`config.mk`:
```
export PLATFORM = asap7
export DESIGN_NAME = sat_counter
export DESIGN_NICKNAME = d
export VERILOG_FILES = /design/src/rtl/sat_counter.sv
export SDC_FILE = /design/constraint.sdc
export NUM_CORES = 1
export LEC_CHECK = 0
export ABC_AREA = 1
export BUFFER_PORTS_ARGS = -buffer_cell BUFx4_ASAP7_75t_R
export CELL_PAD_IN_SITES_DETAIL_PLACEMENT = 1
export CELL_PAD_IN_SITES_GLOBAL_PLACEMENT = 1
export CORE_UTILIZATION = 40
export CORNER = WC
export DETAILED_ROUTE_END_ITERATION = 10
export PLACE_DENSITY = 0.8
export SYNTH_ARGS = -nofsm -noshare
export SYNTH_HDL_FRONTEND = slang
export SYNTH_SLANG_ARGS = --single-unit
```
`constraint.sdc`:
```
# times in ps, capacitances in fF
create_clock -name clk -period 464 [get_ports clk]
set_clock_uncertainty 20 [all_clocks]
set_input_delay 92.8 -clock clk [delete_from_list [all_inputs] [get_ports clk]]
set_output_delay 92.8 -clock clk [all_outputs]
set_load 10 [all_outputs]
```
`src/rtl/sat_counter.sv`:
```
// Up-counter that holds at all-ones; clear beats increment.
module sat_counter #(
  parameter int unsigned W = 16
) (
  input  logic         clk,
  input  logic         reset,
  input  logic         inc,
  input  logic         clr,
  output logic [W-1:0] q
);

  always_ff @(posedge clk) begin
    if (reset || clr) begin
      q <= '0;
    end else if (inc && (q != '1)) begin
      q <= q + W'(1);
    end
  end

endmodule

```
---- Word level (Yosys, flattened, before mapping) ----
Index checks and enable logic that the tools add are counted.
Widths: inputs -> output; s select.
cells by class
  add/subtract/negate cells ............... 1
  multiply operators ...................... 0
  divide/modulo/power cells ............... 0
  magnitude comparators ................... 0
  equal/unequal tests ..................... 1
  shift operators ......................... 0
  multiplexer cells ....................... 0
  bitwise gates (word level) .............. 0
  reduce and logical (&&, ||, !) cells .... 2
operators by type and width
  cell                   count
  $add 16x1->16 const B  1
  $ne 16x16->1 const B   1
  $logic_and 1x1->1      1
  $logic_or 1x1->1       1
storage, ports and cells
  register bits after elaboration ......... 16
  latch bits .............................. 0
  RAM bits ................................ 0
  ROM bits ................................ 0
  input bits .............................. 4
  output and inout port bits .............. 16
  memories ................................ 0

---- Longest topological paths before layout ----
Gate-level depths: netlist of the first run.
  depth in word-level cells ............... 2
  depth in mapped cells ................... 8
  gate-level depth less buffers ........... 8

---- Worst setup path before layout of the first run ----
OpenSTA, ideal clock, no wires.
  path type ............................... register to register
  start ................................... register q[12]
  end ..................................... register q[13]
  arrival time ............................ 354.6 ps
  path slack .............................. 59.4 ps
  stages on the path, launching flop included .. 9
  path buffers ............................ 0
  period minus slack after synthesis ...... 404.6 ps
  path through ............................ DFFHQNx1 INVx1 NAND2x1 NOR2x1 NAND2x1 NOR2x1 NAND2x1 AND2x2 NOR2x1
between the ends
  word-level cells in the longest chain between the ends .. 2
RTL lines
  element                                                                line  RTL
  start, declared                                                        9     output logic [W-1:0] q
  start signal, assigned                                                 16    q <= q + W'(1);
  parallel branches: the longest is 2 deep, another holds $add 16x1->16  n/a
Several ways; the timed one is not identified.
A chain may end at the register's enable or synchronous reset.

---- Worst setup path in the final report of the first run ----
  start ................................... register q[4]
  end ..................................... register q[5]
The elaborated chain is that of the path after synthesis.

==> out/results.ini, run 1 <==
[run_status]
outcome = finished clean

[clock_network]
cts_buffer_depth = 2
clkSlewWorstSetupHoldPaths_ps = 47
cts.sinks = 16
cts_made_buffers = 3
hold_buffers = 0
cts_tree = done
insertion_delay_ps = 66
post_cts_resized = 0
cts-root-buf = BUFx2
postCtsSetupRepairBufs = 0
cts_max_level = 1

[finish]
largest_reg_flops = 16
fin_nets = 173
final_cell_mix = 30 x NOR2x1, 26 x INVx1, 19 x BUFx4, 16 x NAND2x1, 16 x DFFHQNx1
top_regs = q: 16 flops
antenna_cells = 0
layout_commonest_cell = NOR2x1
layout-drive-gt1-share_pct = 28.0
syn_to_final_growth_pct = 23.5
fillers = 297
postLayoutCellArea_um2 = 19.8
fin_util_pct = 50.8
regMostFlops = q

[routing]
via_count = 1156
totalWireLength_um = 296
drtPass1Iterations = 2
drc = 0
wl_per_cell_um = 1.38
wl_m4_um = 14
wl_m3_um = 154
ant_nets = 0
wl_m2_um = 116
vias_per_cell = 5.40
drt-initial-drc-count = 4

[yosys]
syn_nets = 147
async_flop_share_pct = 0
synth_area_leaders = DFFHQNx1 29%, NOR2x1 16%, AOI21x1 9.5%
syn_area_um2 = 16.0
ys_types = 17
synth_top_area_share_pct = 29.2
ys_warn_count = 1
ys_seq_elements = 16
syn_inst = 143
synth_area_per_cell_um2 = 0.112
synth_top_flop_cell = DFFHQNx1
yosysSeqAreaShare_pct = 29.2
synth_area_leader_cell = DFFHQNx1

[global_routing]
grt_use_total_pct = 5.82
overflow = 0
first_global_vias = 1214
grt_pass1_wl_um = 505
grt_start_max_net_pins = 11

[critical_path]
critPathMaxFanout = 10
slowest_stage = DFFHQNx1
cp-start-kind = flop
critical_path_required_ps = 495
worst-endpoint-arrival_ps = 454
crit_path_end_kind = flop
max_stage_delay_ps = 111
path_cells = NOR2x1 > NAND2x2 > NOR2x2 > NAND2x2 > INVx5 > OA21x2 > NOR2x1
critPathKind = flop to flop

[floorplan]
die_w_um = 8.32
coreArea_um2 = 38.9
pin_count = 20
start_util_pct = 41.1
dieArea_um2 = 69.3
die_h_um = 8.32
fp-row-count = 23

[place]
dpl_cell_area_um2 = 19.4
numPortBuffers = 19
gp_congestion = 0.472
dp_hpwl_um = 248

[pwr]
p_leak_nw = 264
peakVddDrop_mv = 0.996
powerDensity_nw_per_um2 = 2830

[sta]
rsz0062_at_grt = no
timing.final.crit_share_pct = 91.3
slew_headroom_pct = 57.2
clock.fmax_mhz = 2360
setup_viol = 0
finalHoldViolations = 0
fin_crit_ps = 424
tightest_slew_ps = 137
tns_ps = 0
maxSlewViolCount = 0

[hold_path]
hold_path.class = input port to flop

[flow_run]
maxCapViolations = 0

## critical path: cells and delay by family, from the launching register on
kind / cells / cell delay [ps]
AOI/OAI and AO/OA: 1 / 43
buffers and inverters: 1 / 34
DFF: 1 / 111
and+or+nand+nor: 5 / 196
## worst paths after layout
kind | from | end | slack, ps | depth (start not counted)
hold reg to reg | q[15]$_SDFFE_PP0P_ | q[15]$_SDFFE_PP0P_ | 67 | 1
hold / removal | inc | q[11]$_SDFFE_PP0P_ | 64 | 4
setup / recovery | q[4]$_SDFFE_PP0P_ | q[5]$_SDFFE_PP0P_ | 40 | 7
setup reg to reg | q[4]$_SDFFE_PP0P_ | q[5]$_SDFFE_PP0P_ | 40 | 7
## through the flow
step	instances	setup WS, ps	hold slack (ps)	total power [W]
detailed placement	210	40.7	69.0	0.0000384
finish	214	40.4	64.1	0.0000560
CTS	214	38.7	64.7	0.0000565
global placement	210	49.6	67.4	0.0000384
floorplan	143	59.4	64.5	0.0000370
global route	214	27.1	65.9	0.0000573
## layout make-up
class	count	area [um^2]	area share (%)
clock buffers	4	0.335	1.70
inverters	29	1.36	6.86
repair buffers	21	2.08	10.6
flip-flops and latches	16	4.67	23.6
well taps	46	1.34	6.79
multi-input cells	98	9.97	50.5
## Yosys cell counts, types with 2 or more instances
cell      count
NOR2x1       30
INVx1        26
DFFHQNx1     16
NAND2x1      16
AOI21x1      13
OAI21x1      10
AND2x2        7
AO21x1        5
AND2x4        3
NAND2x2       3
NOR2x2        3
OA21x2        3
AND3x1        2
INVx2         2
NAND3x1       2
## routing by layer
metal / up-vias / global-route usage (%) / share of wire, %
M5: 0 / 1.79 / 3.4
M3: 30 / 13.1 / 52
M4: 15 / 1.77 / 4.7
M1: 486 / - / -
M7: - / 0 / 0
M2: 625 / 11.3 / 39
M6: 0 / 0 / 0
## cell families after synthesis
kind of cell / after synthesis / share of synthesized area, %
simple gates: 67 / 40.9
buf+inv: 29 / 8.48
flops: 16 / 29.2
compound gates: 31 / 21.4
## power breakdown
part           internal [W]  switching [W]    total, W
combinational    0.00000154     0.00000302  0.00000479
sequential        0.0000320    0.000000133   0.0000322
clock            0.00000825      0.0000107   0.0000190
Power figures use the tool's default switching activity.
==> inputs of run 2 (changes only) <==
--- a/config.mk
+++ b/config.mk
@@ -12,6 +12,7 @@
 export CORE_UTILIZATION = 40
 export CORNER = WC
 export DETAILED_ROUTE_END_ITERATION = 10
+export GPL_TIMING_DRIVEN = 0
 export PLACE_DENSITY = 0.8
 export SYNTH_ARGS = -nofsm -noshare
 export SYNTH_HDL_FRONTEND = slang
==> run 2 against run 1 <==
Net effect:
- register-to-register slack worse by 10 ps
- total power is 6.8% lower
- non-clock buffer count is 2 lower
- sequential cell count stayed put
- via count is 2.3% lower
- sequential power hardly changed
- hold slack worse by 0.39 ps
- setup slack worse by 10 ps
- combinational power hardly changed
- count of clock-buffer cells in the layout is 1 lower
- global-route usage is 0.11 points lower
- critical path type unchanged
==> out/results.ini, run 2 (synthesis results as in run 1) <==
[clock_network]
post_cts_resized = 0  ; unchanged
postCtsSetupRepairBufs = 0  ; unchanged
cts.sinks = 16  ; unchanged
cts_made_buffers = 3  ; unchanged
insertion_delay_ps = 65  ; about the same
clkSlewWorstSetupHoldPaths_ps = 45  ; -2 ps
cts_buffer_depth = 2  ; unchanged
cts-root-buf = BUFx2
cts_tree = done
cts_max_level = 1  ; unchanged
hold_buffers = 0  ; unchanged

[routing]
vias_per_cell = 5.35  ; -0.95%
drtPass1Iterations = 3  ; +1
drt-initial-drc-count = 3  ; -1
via_count = 1129  ; -2.3%
drc = 0  ; unchanged
totalWireLength_um = 287  ; -3.0%
ant_nets = 0  ; unchanged
wl_per_cell_um = 1.36  ; -1.7%

[critical_path]
critPathBufInv = 1  ; unchanged
slowest_stage = DFFHQNx1
cp-start-kind = flop
path_cells = NOR2x1 > NAND2x1 > NOR2x1 > AOI21x1 > AND2x4 > INVx2 > AOI21x1
critPathMaxFanout = 9  ; -1
critical_path_required_ps = 486  ; -9 ps
worst-endpoint-arrival_ps = 456  ; +2 ps
critPathKind = flop to flop
cp_top_family = simple AND/OR/NAND/NOR gates
max_stage_delay_ps = 115  ; +4 ps
crit_path_end_kind = flop

[place]
gp_congestion = 0.470  ; -0.40%
numPortBuffers = 19  ; unchanged
dpl_cell_area_um2 = 19.3  ; -0.75%
dp_hpwl_um = 245  ; -1.2%

[finish]
fin_nets = 171  ; -1.2%
antenna_cells = 0  ; unchanged
final_cell_mix = 30 x NOR2x1, 26 x INVx1, 19 x BUFx4, 16 x NAND2x1, 16 x DFFHQNx1
syn_to_final_growth_pct = 21.9
layout_commonest_cell = NOR2x1
area.sequential_um2 = 4.67  ; unchanged
top_regs = q: 16 flops
largest_reg_flops = 16  ; unchanged
layout-drive-gt1-share_pct = 26.7  ; -1.3 points
regMostFlops = q
fillers = 307  ; +3.4%
postLayoutCellArea_um2 = 19.5  ; -1.3%
multiInputGateArea_um2 = 9.97  ; unchanged

[pwr]
powerDensity_nw_per_um2 = 2680  ; -5.5%
clock_power_share_pct = 29.0  ; -4.9 points
sw_frac_of_total_pct = 25.1  ; +0.27 points
p_leak_nw = 259  ; -1.9%
peakVddDrop_mv = 0.779  ; -22%
p_sw_w = 0.0000131  ; -5.8%
comb_power_share_pct = 9.2  ; +0.6 points
sequentialPowerShare_pct = 61.8  ; +4.2 points
p_int_w = 0.0000388  ; -7.2%

[global_routing]
first_global_vias = 1182  ; -2.6%
grt_start_max_net_pins = 11  ; unchanged
grt_pass1_wl_um = 499  ; -1.2%
grt_use_total_pct = 5.71  ; -0.11 points
overflow = 0  ; unchanged

[sta]
tns_ps = 0  ; unchanged
clock.fmax_mhz = 2310  ; -2.3%
fin_crit_ps = 434  ; +10.1 ps
rsz0062_at_grt = no
finalHoldViolations = 0  ; unchanged
hold_slack_ps = 63.7  ; -0.385 ps
tightest_slew_ps = 145  ; +8.27 ps
slew_headroom_pct = 54.6  ; -2.6 points
setup_viol = 0  ; unchanged
maxSlewViolCount = 0  ; unchanged
timing.final.crit_share_pct = 93.5  ; +2.2 points

[hold_path]
hold_path.class = input port to flop

[floorplan]
coreArea_um2 = 38.9  ; unchanged
dieArea_um2 = 69.3  ; unchanged
fp-row-count = 23  ; unchanged
die_w_um = 8.32  ; unchanged
pin_count = 20  ; unchanged
die_h_um = 8.32  ; unchanged
start_util_pct = 41.1  ; unchanged

[flow_run]
maxCapViolations = 0  ; unchanged

[run_status]
outcome = finished clean

-- run 2: cell types whose count changed in the layout (fill, tap and decap cells not counted) --
cell | before | now
BUFx2 | 5 | 3
BUFx4f | 1 | 0
-- run 2: stage by stage --
step	util, %	instances	setup slack, ps	total power (W)
floorplan	-	143	59.4	0.0000370
global placement	49.6	208	41.4	0.0000384
detailed placement	49.6	208	35.0	0.0000384
CTS	50.1	211	30.5	0.0000527
global route	50.1	211	15.3	0.0000537
finish	50.1	211	30.3	0.0000522
-- run 2: worst reg2reg max path, stage by stage, from the launching register on --
cell and delay, ps:
DFFHQNx1 115, NOR2x1 36, NAND2x1 35, NOR2x1 41, AOI21x1 78, AND2x4 57
INVx2 12, AOI21x1 17
-- run 2: area by class of cell --
| cell class | count | share of cell area (%) |
|---|---|---|
| timing repair buffer | 19 | 9.95 |
| tap | 46 | 6.88 |
| inverter | 29 | 6.96 |
| multi-input combinational | 98 | 51.2 |
| clock buffer | 3 | 1.12 |
| sequential | 16 | 23.9 |
-- run 2: routing by layer --
layer	global-route usage (%)	up-vias	wire, um
M4	1.83	18	17
M6	0	0	0
M7	0	-	0
M5	2.50	0	12
M2	10.6	589	104
M1	-	481	-
M3	12.7	41	153
-- run 2: path summary, 6_finish.rpt --
kind                                    startpoint                 end  slack, ps  cells past startpoint
worst max register to register   q[8]$_SDFFE_PP0P_   q[4]$_SDFFE_PP0P_         30                      7
worst min register to register  q[15]$_SDFFE_PP0P_  q[15]$_SDFFE_PP0P_         69                      1
worst min-delay path                           inc  q[11]$_SDFFE_PP0P_         64                      4
worst max-delay path             q[8]$_SDFFE_PP0P_   q[4]$_SDFFE_PP0P_         30                      7
-- run 2: power by group through the flow --
| stage | clock network [W] | logic (W) | registers, W |
|---|---|---|---|
| 2_1_floorplan | 0 | 0.00000342 | 0.0000336 |
| 3_3_place_gp | 0 | 0.00000476 | 0.0000336 |
| 3_5_place_dp | 0 | 0.00000481 | 0.0000336 |
| 4_1_cts | 0.0000157 | 0.00000482 | 0.0000322 |
| 5_1_grt | 0.0000165 | 0.00000499 | 0.0000322 |
| 6_report | 0.0000151 | 0.00000478 | 0.0000322 |
==> inputs of run 3 (changes only) <==
--- a/config.mk
+++ b/config.mk
@@ -11,6 +11,7 @@
 export CELL_PAD_IN_SITES_GLOBAL_PLACEMENT = 1
 export CORE_UTILIZATION = 40
 export CORNER = WC
+export CTS_BUF_LIST = BUFx4_ASAP7_75t_R BUFx8_ASAP7_75t_R BUFx16f_ASAP7_75t_R
 export DETAILED_ROUTE_END_ITERATION = 10
 export GPL_TIMING_DRIVEN = 0
 export PLACE_DENSITY = 0.8
==> run 3 against run 2 <==
Net effect:
- fmax rose by 1.3%
- die area did not move
- combinational power hardly changed
- core utilization increased by 0.22 points
- count of clock-buffer cells in the layout stayed put
- critical path depth unchanged
- sequential share of layout area is 0.11 points lower
- critical path type unchanged
- largest cell class unchanged
==> out/results.ini, run 3 (synthesis results as in run 1) <==
[place]
numPortBuffers = 19  ; unchanged
post-place-cells = 208  ; unchanged
dp_hpwl_um = 245  ; unchanged
dpl_cell_area_um2 = 19.3  ; unchanged
gp_congestion = 0.470  ; unchanged

[finish]
layout-drive-gt1-share_pct = 26.7  ; unchanged
fin_cells = 211  ; unchanged
top_regs = q: 16 flops
syn_to_final_growth_pct = 22.4
regMostFlops = q
multiInputGateArea_um2 = 9.97  ; unchanged
postLayoutCellArea_um2 = 19.6  ; +0.45%
fin_util_pct = 50.3  ; +0.22 points
largest_reg_flops = 16  ; unchanged
area.sequential_um2 = 4.67  ; unchanged
final_cell_mix = 30 x NOR2x1, 26 x INVx1, 22 x BUFx4, 16 x NAND2x1, 16 x DFFHQNx1
layout_commonest_cell = NOR2x1
fin_nets = 171  ; unchanged
antenna_cells = 0  ; unchanged
fillers = 308  ; +0.33%

[hold_path]
hold_depth = 4  ; unchanged
whs_endpoint = q[11]$_SDFFE_PP0P_
min_from = inc
hold_path.class = input port to flop

[clock_network]
cts_buffer_depth = 2  ; unchanged
cts.sinks = 16  ; unchanged
post_cts_resized = 0  ; unchanged
postCtsSetupRepairBufs = 0  ; unchanged
insertion_delay_ps = 72  ; +7 ps
cts-root-buf = BUFx4
hold_buffers = 0  ; unchanged
cts_max_level = 1  ; unchanged
clkSlewWorstSetupHoldPaths_ps = 30  ; -15 ps
cts_made_buffers = 3  ; unchanged
cts_tree = done

[sta]
slew_headroom_pct = 54.6  ; about the same
timing.final.crit_share_pct = 92.2  ; -1.2 points
tightest_slew_ps = 145  ; +0.00932 ps
setup_viol = 0  ; unchanged
fin_crit_ps = 428  ; -5.71 ps
finalHoldViolations = 0  ; unchanged
tns_ps = 0  ; unchanged
clock.fmax_mhz = 2340  ; +1.3%
maxSlewViolCount = 0  ; unchanged
rsz0062_at_grt = no

[global_routing]
overflow = 0  ; unchanged
grt_use_total_pct = 5.71  ; unchanged
grt_start_max_net_pins = 11  ; unchanged
grt_pass1_wl_um = 499  ; unchanged
first_global_vias = 1182  ; unchanged

[critical_path]
r2r_cells = 7  ; unchanged
worst-endpoint-arrival_ps = 459  ; +3 ps
crit_path_end_kind = flop
r2r_end = q[4]$_SDFFE_PP0P_
critical_path_required_ps = 495  ; +8 ps
critPathMaxFanout = 9  ; unchanged
critPathKind = flop to flop
cp-start-kind = flop
r2r_start = q[8]$_SDFFE_PP0P_
r2r_setup_slack_ps = 36  ; +6 ps

[pwr]
peakVddDrop_mv = 0.886  ; +14%
sw_frac_of_total_pct = 23.3  ; -1.7 points
sequentialPowerShare_pct = 57.5  ; -4.3 points
comb_power_share_pct = 8.5  ; -0.7 points
clock_power_share_pct = 34.0  ; +5.0 points
p_int_w = 0.0000429  ; +11%
p_leak_nw = 261  ; +0.82%
p_sw_w = 0.0000132  ; +0.65%
powerDensity_nw_per_um2 = 2880  ; +7.5%

[routing]
drt-initial-drc-count = 3  ; unchanged
via_count = 1128  ; -0.089%
wl_per_cell_um = 1.36  ; +0.35%
totalWireLength_um = 288  ; +0.35%
drc = 0  ; unchanged
vias_per_cell = 5.35  ; about the same
drtPass1Iterations = 3  ; unchanged
ant_nets = 0  ; unchanged

[floorplan]
fp-row-count = 23  ; unchanged
start_util_pct = 41.1  ; unchanged
die_w_um = 8.32  ; unchanged
pin_count = 20  ; unchanged
die_h_um = 8.32  ; unchanged
coreArea_um2 = 38.9  ; unchanged
dieArea_um2 = 69.3  ; unchanged

[run_status]
outcome = finished clean

[flow_run]
maxCapViolations = 0  ; unchanged

## run 3: cell types whose count changed in the layout (fill, tap and decap cells not counted)
cell   previous run  this run
BUFx2             3         0
BUFx4            19        22
## run 3: worst max path at each step
stage,start,to,cells after the start
3_5_place_dp,q[4]$_SDFFE_PP0P_,q[4]$_SDFFE_PP0P_,7
5_1_grt,q[8]$_SDFFE_PP0P_,q[4]$_SDFFE_PP0P_,7
2_1_floorplan,q[12]$_SDFFE_PP0P_,q[13]$_SDFFE_PP0P_,8
4_1_cts,q[8]$_SDFFE_PP0P_,q[4]$_SDFFE_PP0P_,7
3_3_place_gp,q[4]$_SDFFE_PP0P_,q[5]$_SDFFE_PP0P_,7
6_report,q[8]$_SDFFE_PP0P_,q[4]$_SDFFE_PP0P_,7
## run 3: per-layer routing
metal	GRT usage (%)	wire, um
M7	0	0
M6	0	0
M5	2.50	12
M4	1.83	18
M3	12.7	152
M2	10.6	104
## run 3: power groups by stage
stage	Combinational, W	Clock [W]	Sequential [W]
2_1_floorplan	0.00000342	0	0.0000336
3_3_place_gp	0.00000476	0	0.0000336
3_5_place_dp	0.00000481	0	0.0000336
4_1_cts	0.00000482	0.0000196	0.0000324
5_1_grt	0.00000499	0.0000204	0.0000324
6_report	0.00000478	0.0000192	0.0000324
## run 3: final cells by class
cell class / count / share of cell area, %
multi-input cells: 98 / 50.9
flip-flops and latches: 16 / 23.8
repair buffers: 19 / 9.90
inverters: 29 / 6.92
well taps: 46 / 6.85
clock buffers: 3 / 1.56
## run 3: critical path: stages, from the launching register on
cell      delay [ps]
DFFHQNx1         110
NOR2x1            35
NAND2x1           35
NOR2x1            40
AOI21x1           78
AND2x4            55
INVx2             12
AOI21x1           17
## run 3: through the flow
stage	setup WS, ps	hold WS [ps]	total power, W
after floorplan	59.4	64.5	0.0000370
after global placement	41.4	67.9	0.0000384
after detailed placement	35.0	68.7	0.0000384
after CTS	35.6	61.6	0.0000568
after global routing	20.9	63.4	0.0000578
final	36.0	60.9	0.0000563
